<file path="src/rtl/if_pkg.sv">
// Shared types and defaults for the instruction-fetch stage.
package if_pkg;

  typedef enum logic [1:0] {
    FETCH = 2'd0,
    HOLD  = 2'd1,
    DRAIN = 2'd2
  } if_state_t;

  localparam logic [31:0] NOP_INSTR        = 32'h0000_0013;  // addi x0,x0,0
  localparam logic [31:0] RESET_PC_DEFAULT = 32'h0000_0000;

endpackage

</file>
<file path="src/rtl/if_id_reg.sv">
// IF/ID pipeline register. A bubble wins over load; hold keeps the contents.
module if_id_reg #(
  parameter logic [31:0] NOP_INSTR = 32'h0000_0013
) (
  input  logic        CLK,
  input  logic        RESET_N,
  input  logic        load,
  input  logic        bubble,
  input  logic        hold,
  input  logic [31:0] instr_in,
  input  logic [31:0] pc_in,
  output logic [31:0] instruction,
  output logic [31:0] pc_out,
  output logic [31:0] pc_plus4_out,
  output logic        valid_out
);

  // Register update: reset/bubble to NOP with zeroed PCs, otherwise load or keep.
  always_ff @(posedge CLK or negedge RESET_N) begin
    if (!RESET_N) begin
      instruction  <= NOP_INSTR;
      pc_out       <= '0;
      pc_plus4_out <= '0;
      valid_out    <= 1'b0;
    end else if (bubble) begin
      instruction  <= NOP_INSTR;
      pc_out       <= '0;
      pc_plus4_out <= '0;
      valid_out    <= 1'b0;
    end else if (load && !hold) begin
      instruction  <= instr_in;
      pc_out       <= pc_in;
      pc_plus4_out <= pc_in + 32'd4;   // wraps modulo 2^32
      valid_out    <= 1'b1;
    end
  end

endmodule

</file>
<file path="src/rtl/if_stage.sv">
// Instruction fetch stage: PC sequencing, stall hold buffer and branch drain.
//
//   state | meaning
//   FETCH | request at pc; accept the word when busywait is low
//   HOLD  | word buffered while stalled; no memory request
//   DRAIN | wait out an access abandoned by a branch, discard its data
module if_stage #(
  parameter logic [31:0] RESET_PC  = if_pkg::RESET_PC_DEFAULT,
  parameter logic [31:0] NOP_INSTR = if_pkg::NOP_INSTR
) (
  input  logic        CLK,
  input  logic        RESET_N,
  input  logic        stall,
  input  logic        branch_taken,
  input  logic [31:0] branch_target,
  input  logic [31:0] imem_readdata,
  input  logic        imem_busywait,
  output logic        imem_read,
  output logic [31:0] imem_addr,
  output logic [31:0] instruction,
  output logic [31:0] pc_out,
  output logic [31:0] pc_plus4_out,
  output logic        valid_out
);

  import if_pkg::if_state_t;
  import if_pkg::FETCH;
  import if_pkg::HOLD;
  import if_pkg::DRAIN;

  if_state_t   state, state_nxt;
  logic [31:0] pc, pc_nxt;
  logic [31:0] hold_word, hold_nxt;
  logic [31:0] drain_addr, drain_nxt;
  logic        ifid_load, ifid_bubble, ifid_hold;
  logic [31:0] ifid_src;

  // State, PC, hold buffer and abandoned-address registers.
  always_ff @(posedge CLK or negedge RESET_N) begin
    if (!RESET_N) begin
      state      <= FETCH;
      pc         <= RESET_PC;
      hold_word  <= '0;
      drain_addr <= '0;
    end else begin
      state      <= state_nxt;
      pc         <= pc_nxt;
      hold_word  <= hold_nxt;
      drain_addr <= drain_nxt;
    end
  end

  // Next-state and IF/ID control; a branch overrides stall in every state.
  always_comb begin
    state_nxt   = state;
    pc_nxt      = pc;
    hold_nxt    = hold_word;
    drain_nxt   = drain_addr;
    ifid_load   = 1'b0;
    ifid_bubble = 1'b0;
    ifid_src    = imem_readdata;

    if (branch_taken) begin
      pc_nxt      = {branch_target[31:2], 2'b00};
      ifid_bubble = 1'b1;
      hold_nxt    = '0;
      // An outstanding access (FETCH or DRAIN with busywait high) must be
      // waited out; the abandoned address is the one first issued.
      if (state != HOLD && imem_busywait) begin
        state_nxt = DRAIN;
        if (state == FETCH) drain_nxt = pc;
      end else begin
        state_nxt = FETCH;
      end
    end else begin
      case (state)
        FETCH: begin
          if (!imem_busywait) begin
            if (!stall) begin
              ifid_load = 1'b1;
              pc_nxt    = pc + 32'd4;
            end else begin
              hold_nxt  = imem_readdata;
              state_nxt = HOLD;
            end
          end else if (!stall) begin
            ifid_bubble = 1'b1;
          end
        end
        HOLD: begin
          if (!stall) begin
            ifid_load = 1'b1;
            ifid_src  = hold_word;
            pc_nxt    = pc + 32'd4;
            hold_nxt  = '0;
            state_nxt = FETCH;
          end
        end
        DRAIN: begin
          if (!imem_busywait) state_nxt = FETCH;
          if (!stall) ifid_bubble = 1'b1;
        end
        default: state_nxt = FETCH;
      endcase
    end

    ifid_hold = !ifid_load && !ifid_bubble;
  end

  // Memory request: silent in reset and HOLD; DRAIN keeps the abandoned address.
  always_comb begin
    imem_read = RESET_N && (state != HOLD);
    imem_addr = (state == DRAIN) ? drain_addr : pc;
  end

  if_id_reg #(
    .NOP_INSTR (NOP_INSTR)
  ) u_if_id_reg (
    .CLK          (CLK),
    .RESET_N      (RESET_N),
    .load         (ifid_load),
    .bubble       (ifid_bubble),
    .hold         (ifid_hold),
    .instr_in     (ifid_src),
    .pc_in        (pc),
    .instruction  (instruction),
    .pc_out       (pc_out),
    .pc_plus4_out (pc_plus4_out),
    .valid_out    (valid_out)
  );

endmodule
</file>
<file path="config.mk">
export PLATFORM = asap7
export DESIGN_NAME = if_stage
export DESIGN_NICKNAME = d
export VERILOG_FILES = /design/src/rtl/if_pkg.sv /design/src/rtl/if_id_reg.sv /design/src/rtl/if_stage.sv
export SDC_FILE = /design/constraint.sdc
export NUM_CORES = 1
export LEC_CHECK = 0
export ABC_AREA = 1
export BUFFER_PORTS_ARGS = -buffer_cell BUFx2_ASAP7_75t_R
export CELL_PAD_IN_SITES_DETAIL_PLACEMENT = 0
export CELL_PAD_IN_SITES_GLOBAL_PLACEMENT = 1
export CORE_AREA = 1 1 19.6 19.8
export CORNER = BC
export CTS_BUF_LIST = BUFx8_ASAP7_75t_R BUFx16f_ASAP7_75t_R
export CTS_CLUSTER_SIZE = 16
export DETAILED_ROUTE_END_ITERATION = 8
export DIE_AREA = 0 0 20.6 20.8
export PLACE_DENSITY_LB_ADDON = 0.2
export SYNTH_ARGS = -nofsm -noshare
export SYNTH_HDL_FRONTEND = slang
export SYNTH_SLANG_ARGS = --single-unit
</file>
<file path="constraint.sdc">
# times in ps, capacitances in fF
create_clock -name CLK -period 285 [get_ports CLK]
set_input_delay 71.25 -clock CLK [delete_from_list [all_inputs] [get_ports CLK]]
set_output_delay 71.25 -clock CLK [all_outputs]
set_load 3 [all_outputs]
</file>
==> impl_metrics.tcl, run 1 <==
set metrics [dict create \
    hp-class "in2reg" \
    synth.distinct_cells 35 \
    finalPower_mw 2.978 \
    drv_slew 0 \
    setup_viol 0 \
    clockPowerShare 0.341 \
    fmax_mhz 3567 \
    worstSetupPathType "reg2out" \
    drv_cap 0 \
    switching_share 0.3689 \
    die_h_um 20.80 \
    final-instance-count-excl-fill 1621 \
    rows 69 \
    ir_worst_vdd_uv 7501 \
    yosys_most_used_dff "DFFASRHQNx1" \
    wl_um 3471 \
    initial_core_util 0.4444 \
    p_per_area_nw_per_um2 16020 \
    grt_setup_unrepaired "true" \
    path_buf_inv 4 \
    drive_gt1_frac 0.2623 \
    worst_pin_slew_ps 243.7 \
    dp_slack_ps 35.39 \
    slew_headroom 0.2386 \
    async_flop_share 1.000 \
    status "finished clean" \
    cp-startpoint "state[1]" \
    core-area_um2 345.1 \
    slowest_delay_ps 45 \
    netlist_instances 1100 \
    arrival_ps 209 \
    clk_pin_slew_ps 13 \
    cp-end-kind "output port" \
    final_util 0.5388 \
    internal_power_mw 1.880 \
    vias 10830 \
    synthesis.area_um2 153.3 \
    tns_ps 0 \
    first_pass_iters 4 \
    pin_count 199 \
    clockBufferDepth 2 \
    worst-path-max-fanout 5 \
    grt_pass1_vias 10190 \
    syn_to_final_growth_pct 21.24 \
    track_usage 0.09699 \
    synth_most_common_cell "DFFASRHQNx1" \
    first_iter_violations 231 \
    dieArea_um2 428.5 \
    synth-seq-cells 187 \
    avgSynthCellArea_um2 0.1394 \
    synth_top_area_share 0.4623 \
    required_ps 214 \
    viasPerCell 6.682 \
    cp-start-kind "register" \
    grt_pass1_wl_um 5285 \
    synth_common_cells "DFFASRHQNx1, NOR2x1, INVx1, AO21x1, NAND2x1" \
    hold_start "branch_target[21]" \
    comb_power_share 0.320 \
    antenna_left 0 \
    grt_max_degree 111 \
    cts_tree "built" \
    cp_slowest_cell "DFFASRHQNx1" \
    timing.rr.start "state[0]" \
    dpl.hpwl_um 2402 \
    h-tree-depth 4 \
    final_cell_area_um2 185.9 \
    die-width_um 20.60 \
    place_congestion 0.5809 \
    fin_skew_ps 6.043 \
    ys_warn_count 1 \
    cts_made_buffers 17 \
    routedWlPerCell_um 2.141 \
    insertedDiodeCount 0 \
    route.detailed.drc 0 \
    p_leak_nw 86.83 \
    p_seq_frac 0.339 \
    synth-seq-area-share 0.4623 \
    cts_hold_buf 0 \
    finalNetCount 1539 \
    p_switching_mw 1.099 \
    hold_slack_ps 21.12 \
    setup_slack_ps 4.646 \
    place_inst 1576 \
    fin_crit_ps 280.4 \
    synth_area_leaders "DFFASRHQNx1, NOR2x1, AO21x1" \
    grt.overflow.total 0 \
    insertion_delay_ps 62 \
    cts_sinks 187 \
    root_buffer "BUFx8" \
    synth_area_leader_cell "DFFASRHQNx1" \
    placed_cell_area_um2 176.8 \
    min_period_over_period 0.9837 \
    nFillCells 1950 \
    hold_viol_final 0 \
    port_buffers 190 \
    crit_family "buffers and inverters" \
    cp_cell_sequence "INVx2 -> NAND2x2 -> BUFx6f -> BUFx12f -> NOR2x1 -> AO21x1 -> BUFx3" \
]
-- metal layers --
layer | routed length [µm] | GRT usage | part of all wire | up-vias
M5 | 127 | 0.02802 | 0.037 | 0
M6 | 0 | 0 | 0 | 0
M1 | - | - | - | 4061
M4 | 285 | 0.03293 | 0.082 | 128
M7 | 0 | 0 | 0 | -
M2 | 1335 | 0.2112 | 0.38 | 6109
M3 | 1723 | 0.2017 | 0.50 | 534
-- what timing repair did --
| action | 4_1_cts | 5_1_grt |
|---|---|---|
| pin swaps | 1 | 1 |
| gates resized for setup | 3 | 28 |
| setup buffers | 2 | 6 |
| cloned | 0 | 5 |
| endpoints found under the setup margin | 29 | 28 |
-- sequential cells by signal, summed over array words and instances, names as in the netlist --
name                      flops
u_if_id_reg.pc_out           30
u_if_id_reg.pc_plus4_out     30
u_if_id_reg.valid_out         1
pc                           30
u_if_id_reg.instruction      32
state                         2
drain_addr                   30
hold_word                    32
-- worst reg2reg max path, stage by stage (launching register included) --
cell,delay [ps]
DFFASRHQNx1,48
BUFx3,21
NOR2x2,15
NAND2x2,29
NOR2x2,16
AO21x2,22
BUFx6f,22
NOR2x1,34
AO21x2,15
-- logic make-up after synthesis --
| family | Yosys count | share of synthesized area |
|---|---|---|
| AND/OR/NAND/NOR | 335 | 0.1999 |
| other | 2 | 0.0005705 |
| XOR/XNOR | 21 | 0.02196 |
| AO/OA/AOI/OAI | 317 | 0.2287 |
| flip-flops | 187 | 0.4623 |
| buffers and inverters | 238 | 0.08662 |
-- layout make-up --
class | instances | area (µm²) | share of cell area
clock buffers | 18 | 5.482 | 0.02949
repair buffers | 230 | 18.66 | 0.1004
tie cells | 193 | 8.442 | 0.04541
multi-input cells | 673 | 69.44 | 0.3735
clock inverters | 14 | 1.545 | 0.008313
inverters | 168 | 7.421 | 0.03992
flip-flops and latches | 187 | 70.89 | 0.3813
well taps | 138 | 4.024 | 0.02165
-- placed cells by master, fill, tap and decap left out, types with 10 or more instances in the layout --
cell	count
OAI21x1	40
NOR2x2	11
OAI22x1	13
AOI22x1	25
AND2x2	42
BUFx16f	16
AO21x2	29
INVx1	164
AO21x1	135
BUFx3	40
NOR2x1	166
BUFx2	173
DFFASRHQNx1	187
BUFx6f	11
TIEHIx1	187
NAND2x1	95
AO22x1	52
AO22x2	10
XOR2x2	21
-- power groups by stage --
stage / Combinational (mW) / Clock, mW / Sequential (mW)
3_5_place_dp: 0.908 / 0 / 1.02
2_1_floorplan: 0.724 / 0 / 1.01
6_report: 0.952 / 1.02 / 1.01
3_3_place_gp: 0.904 / 0 / 1.02
5_1_grt: 0.998 / 1.06 / 1.02
4_1_cts: 0.918 / 1.03 / 1.01
-- worst paths after layout --
path	cells after the start	slack (ps)	endpoint
min in group asynchronous	2	39	pc[16]
worst max register to register	8	46	hold_word[28]
worst min register to register	1	38	u_if_id_reg.pc_plus4_out[8]
worst min-delay path	3	21	pc[21]
max in group asynchronous	2	152	u_if_id_reg.instruction[0]
worst max-delay path	7	5	imem_addr[25]
No activity file was read; power rests on OpenSTA's default activity.
==> inputs of run 2 (changes only) <==
--- a/config.mk
+++ b/config.mk
@@ -5,16 +5,15 @@
 export SDC_FILE = /design/constraint.sdc
 export NUM_CORES = 1
 export LEC_CHECK = 0
-export ABC_AREA = 1
 export BUFFER_PORTS_ARGS = -buffer_cell BUFx2_ASAP7_75t_R
 export CELL_PAD_IN_SITES_DETAIL_PLACEMENT = 0
 export CELL_PAD_IN_SITES_GLOBAL_PLACEMENT = 1
-export CORE_AREA = 1 1 19.6 19.8
+export CORE_AREA = 1 1 16 23.6
 export CORNER = BC
 export CTS_BUF_LIST = BUFx8_ASAP7_75t_R BUFx16f_ASAP7_75t_R
 export CTS_CLUSTER_SIZE = 16
 export DETAILED_ROUTE_END_ITERATION = 8
-export DIE_AREA = 0 0 20.6 20.8
+export DIE_AREA = 0 0 17 24.6
 export PLACE_DENSITY_LB_ADDON = 0.2
 export SYNTH_ARGS = -nofsm -noshare
 export SYNTH_HDL_FRONTEND = slang
==> run 2 against run 1 <==
Highest routed layer unchanged; critical endpoint is now imem_addr[30]; hold slack worse by 13 ps; first-iteration DRC count up 36%; setup slack better by 0.99 ps; power down 19%.
==> impl_metrics.tcl, run 2 <==
set metrics [dict create \
    path_common_cell "NAND2x1" \
    place_inst 1511 \
    place_congestion 0.5895 \
    hp-class "in2async" \
    tns_ps 0 \
    path_buf_inv 3 \
    routedWlPerCell_um 2.494 \
    slowest_delay_ps 48 \
    ir_worst_vdd_uv 5947 \
    dieArea_um2 418.2 \
    netlist_instances 1019 \
    worst-path-max-fanout 16 \
    wl_um 3855 \
    root_buffer "BUFx8" \
    synth-seq-area-share 0.4790 \
    antenna_left 0 \
    clockBufferDepth 2 \
    cts_hold_buf 0 \
    p_per_area_nw_per_um2 13500 \
    cp_slowest_cell "DFFASRHQNx1" \
    track_usage 0.1122 \
    cts_made_buffers 17 \
    min_period_over_period 0.9802 \
    setup_viol 0 \
    synth_most_common_cell "DFFASRHQNx1" \
    layout_commonest_cell "BUFx2" \
    synth_top_area_share 0.4790 \
    initial_core_util 0.4415 \
    core-area_um2 335.2 \
    fin_skew_ps 6.619 \
    pin_count 199 \
    drv_cap 0 \
    synth_area_leader_cell "DFFASRHQNx1" \
    synthesis.area_um2 148.0 \
    first_iter_violations 315 \
    grt_setup_unrepaired "true" \
    grt.overflow.total 0 \
    worst_pin_slew_ps 171.3 \
    mostFrequentLayoutCells "BUFx2, DFFASRHQNx1, TIEHIx1" \
    reg_top3 "hold_word x32, u_if_id_reg.instruction x32" \
    viasPerCell 7.221 \
    syn_to_final_growth_pct 20.95 \
    cp-end-kind "output port" \
    cp_cell_sequence "INVx3 -> NAND2x1 -> BUFx10 -> NAND2x1 -> OA21x2 -> BUFx2" \
    insertion_delay_ps 62 \
    synth-seq-cells 187 \
    ys_warn_count 1 \
    grt_pass1_wl_um 5833 \
    drive_gt1_frac 0.3051 \
    drv_slew 0 \
    grt_pass1_vias 10200 \
    crit_family "buffers and inverters" \
    insertedDiodeCount 0 \
    die_h_um 24.60 \
    die-width_um 17 \
    hold_viol_final 0 \
    fin_crit_ps 279.4 \
    cts_tree "built" \
    vias 11160 \
    dpl.hpwl_um 2719 \
    avgSynthCellArea_um2 0.1452 \
    cp-start-kind "register" \
    fmax_mhz 3580 \
    synth_common_cells "DFFASRHQNx1, INVx1, BUFx2, OR4x1, AOI21x1" \
    required_ps 214 \
    first_pass_iters 4 \
    grt_max_degree 75 \
    final-instance-count-excl-fill 1546 \
    rows 83 \
    slew_headroom 0.4647 \
    route.detailed.drc 0 \
    h-tree-depth 4 \
    arrival_ps 208 \
    finalNetCount 1437 \
    synth.distinct_cells 38 \
    nFillCells 1879 \
    port_buffers 190 \
    hold_slack_ps 8.204 \
    worstSetupPathType "reg2out" \
    synth_area_leaders "DFFASRHQNx1, INVx1, OAI22x1" \
    clk_pin_slew_ps 11 \
    cts_sinks 187 \
    yosys_most_used_dff "DFFASRHQNx1" \
    status "finished clean" \
    async_flop_share 1.000 \
    p_leak_nw 81.64 \
]
run 2: logic make-up (layout without fill, tap and decap cells):
family,count (synthesis),in the layout,share of synthesized area
compound gates,292,292,0.2452
xor+xnor,11,11,0.01192
buf+inv,285,455,0.1101
flops,187,187,0.4790
other cells,2,193,0.0005911
simple gates,242,242,0.1531
run 2: per-layer routing:
layer / global-route usage / wire (µm) / up-vias
M7: 0 / 0 / -
M6: 0 / 0 / 0
M5: 0.03297 / 127 / 0
M4: 0.03395 / 375 / 124
M3: 0.2388 / 2028 / 724
M2: 0.2420 / 1323 / 6325
M1: - / - / 3991
run 2: final cells by class:
class / count / area (µm²) / area share
clock buffers: 18 / 5.482 / 0.03063
clock inverters: 13 / 0.9331 / 0.005213
inverters: 175 / 7.684 / 0.04293
multi-input cells: 545 / 60.74 / 0.3394
flip-flops and latches: 187 / 70.89 / 0.3961
well taps: 166 / 4.841 / 0.02704
tie cells: 193 / 8.442 / 0.04717
repair buffers: 249 / 19.97 / 0.1116
run 2: worst paths after layout:
check | from | endpoint | slack [ps] | cells after the start
worst max register to register | state[0] | hold_word[28] | 38 | 5
min in group CLK | imem_readdata[8] | hold_word[8] | 23 | 2
worst max-delay path | state[1] | imem_addr[30] | 6 | 6
worst min register to register | u_if_id_reg.pc_out[28] | u_if_id_reg.pc_out[28] | 39 | 1
worst min-delay path | RESET_N | u_if_id_reg.pc_out[27] | 8 | 1
max in group asynchronous | RESET_N | u_if_id_reg.instruction[1] | 158 | 2
run 2: power by group:
group	leakage, nW	internal (mW)	total, mW	switching (mW)
sequential	20.3	0.793	0.860	0.0672
combinational	55.2	0.233	0.564	0.330
clock	6.14	0.572	0.993	0.421
total	81.6	1.60	2.42	0.818
run 2: what timing repair did:
item,in CTS,in global routing
pin swaps,0,2
endpoints found under the setup margin,30,12
setup buffers,3,0
gates resized for setup,2,5
cloned,0,1
run 2: per-stage QoR:
step                      utilization  power, mW  area (µm²)  setup slack (ps)
final                          0.5339      2.417       179.0             5.640
after global routing           0.5339      2.489       179.0            -1.688
after CTS                      0.5334      2.426       178.8            -2.497
after detailed placement       0.5134      1.436       172.1             35.38
after global placement         0.5134      1.432       172.1             34.80
after floorplan                     -      1.281       156.3             59.08
==> inputs of run 3 (changes only) <==
--- a/config.mk
+++ b/config.mk
@@ -10,7 +10,7 @@
 export CELL_PAD_IN_SITES_GLOBAL_PLACEMENT = 1
 export CORE_AREA = 1 1 16 23.6
 export CORNER = BC
-export CTS_BUF_LIST = BUFx8_ASAP7_75t_R BUFx16f_ASAP7_75t_R
+export CTS_BUF_LIST = BUFx4_ASAP7_75t_R
 export CTS_CLUSTER_SIZE = 16
 export DETAILED_ROUTE_END_ITERATION = 8
 export DIE_AREA = 0 0 17 24.6
==> run 3 against run 2 <==
Clock power fell by 46%; register-to-register slack worse by 13 ps; critical path depth did not move; largest power group is now sequential cells.
==> impl_metrics.tcl, run 3 (synthesis results as in run 2) <==
set metrics [dict create \
    arrival_ps 209 \
    grt_pass1_vias 10170 \
    routedWlPerCell_um 2.515 \
    place_congestion 0.5895 \
    ir_worst_vdd_uv 4146 \
    grt_setup_unrepaired "true" \
    layout_commonest_cell "BUFx2" \
    final_util 0.5249 \
    reg_top3 "hold_word x32, u_if_id_reg.instruction x32" \
    worst_pin_slew_ps 226.9 \
    place_inst 1511 \
    dpl.hpwl_um 2719 \
    wl_m4_um 364 \
    switching_share 0.3854 \
    die_h_um 24.60 \
    track_usage 0.1117 \
    grt.overflow.total 0 \
    initial_core_util 0.4415 \
    hold_viol_final 0 \
    cp_slowest_cell "DFFASRHQNx1" \
    vias 11220 \
    tns_ps 0 \
    wl_m3_um 2066 \
    final-instance-count-excl-fill 1548 \
    antenna_left 0 \
    fmax_mhz 3562 \
    cts_tree "built" \
    final_cell_area_um2 176.0 \
    viasPerCell 7.250 \
    grt_pass1_wl_um 5820 \
    cp_cell_sequence "INVx3 -> NAND2x2 -> BUFx10 -> NAND2x1 -> OA21x2 -> BUFx2" \
    cp-start-kind "register" \
    die-width_um 17 \
    slew_headroom 0.2909 \
    min_period_over_period 0.9850 \
    worst-path-max-fanout 8 \
    root_buffer "BUFx4" \
    cts_made_buffers 17 \
    fin_crit_ps 280.7 \
    cts_hold_buf 0 \
    insertedDiodeCount 0 \
    finalNetCount 1439 \
    clk_pin_slew_ps 22 \
    internal_power_mw 1.203 \
    cts_sinks 187 \
    rows 83 \
    placed_cell_area_um2 172.1 \
    syn_to_final_growth_pct 18.90 \
    wl_um 3893 \
    drv_slew 0 \
    drv_cap 0 \
    worstSetupPathType "reg2out" \
    slowest_delay_ps 51 \
    grt_max_degree 75 \
    status "finished clean" \
    drive_gt1_frac 0.3082 \
    required_ps 214 \
    route.detailed.drc 0 \
    first_iter_violations 259 \
    first_pass_iters 4 \
    insertion_delay_ps 60 \
    fin_skew_ps 4.746 \
    finalPower_mw 1.957 \
    cp-end-kind "output port" \
    clockPowerShare 0.273 \
    mostFrequentLayoutCells "BUFx2, DFFASRHQNx1, TIEHIx1" \
    p_leak_nw 78.18 \
    hp-class "in2async" \
    p_per_area_nw_per_um2 11120 \
    clockBufferDepth 2 \
    setup_viol 0 \
    p_seq_frac 0.436 \
    h-tree-depth 4 \
    dieArea_um2 418.2 \
    drt-m2-wl_um 1342 \
    comb_power_share 0.291 \
    core-area_um2 335.2 \
    port_buffers 190 \
    p_switching_mw 0.7543 \
    pin_count 199 \
]
## run 3: changes by cell type in the layout (fill, tap and decap cells not counted), moves of 2 or more
cell	change
INVx1	-2
BUFx4f	+2
BUFx16f	-16
BUFx12f	+2
BUFx3	+2
BUFx8	-2
BUFx4	+19
BUFx5	-2
## run 3: per-layer routing
metal / share of wire / global-route usage / vias to the layer above
M1: - / - / 3995
M4: 0.094 / 0.03262 / 114
M6: 0 / 0 / 0
M5: 0.031 / 0.03097 / 0
M7: 0 / 0 / -
M3: 0.53 / 0.2397 / 750
M2: 0.34 / 0.2417 / 6364
## run 3: cell type report
class,instances,area [µm²]
Clock inverter,12,0.9040
Multi-Input combinational cell,545,60.80
Sequential cell,187,70.89
Fill cell,1895,159.3
Timing Repair Buffer,251,20.46
Tap cell,166,4.841
Clock buffer,19,1.939
Inverter,175,7.684
Tie cell,193,8.442
## run 3: per-stage QoR
| stage | worst slack (ps) | hold slack (ps) |
|---|---|---|
| floorplan | 59.08 | 36.86 |
| global placement | 34.80 | 38.27 |
| detailed placement | 35.38 | 38.43 |
| CTS | -5.697 | 3.690 |
| global route | -4.149 | 0.5106 |
| finish | 4.266 | 6.246 |
## run 3: path summary, 6_finish.rpt
path | startpoint | endpoint | slack, ps | depth (start not counted)
worst max-delay path | state[1] | imem_addr[30] | 4 | 6
worst min-delay path | RESET_N | u_if_id_reg.pc_out[27] | 6 | 1
max in group asynchronous | RESET_N | u_if_id_reg.instruction[1] | 149 | 2
worst max register to register | state[0] | hold_word[27] | 25 | 6
min in group CLK | imem_readdata[12] | hold_word[12] | 23 | 2
worst min register to register | drain_addr[16] | drain_addr[16] | 39 | 1
## run 3: repair_timing
action	CTS	global route
cloned	0	2
endpoints found under the setup margin	31	27
gates resized for setup	2	11
setup buffers	3	1
pin swaps	0	7
## run 3: worst max-delay path, delay by kind of cell (launching register included)
family | cells | cell delay, ps
buffers and inverters | 3 | 55
DFF | 1 | 51
and+or+nand+nor | 2 | 23
AOI/OAI and AO/OA | 1 | 16
## run 3: power groups by stage
stage / Clock [mW] / Combinational, mW / Sequential, mW
floorplan: 0 / 0.425 / 0.856
global placement: 0 / 0.559 / 0.873
detailed placement: 0 / 0.562 / 0.875
CTS: 0.539 / 0.565 / 0.853
global route: 0.566 / 0.596 / 0.857
finish: 0.534 / 0.570 / 0.853
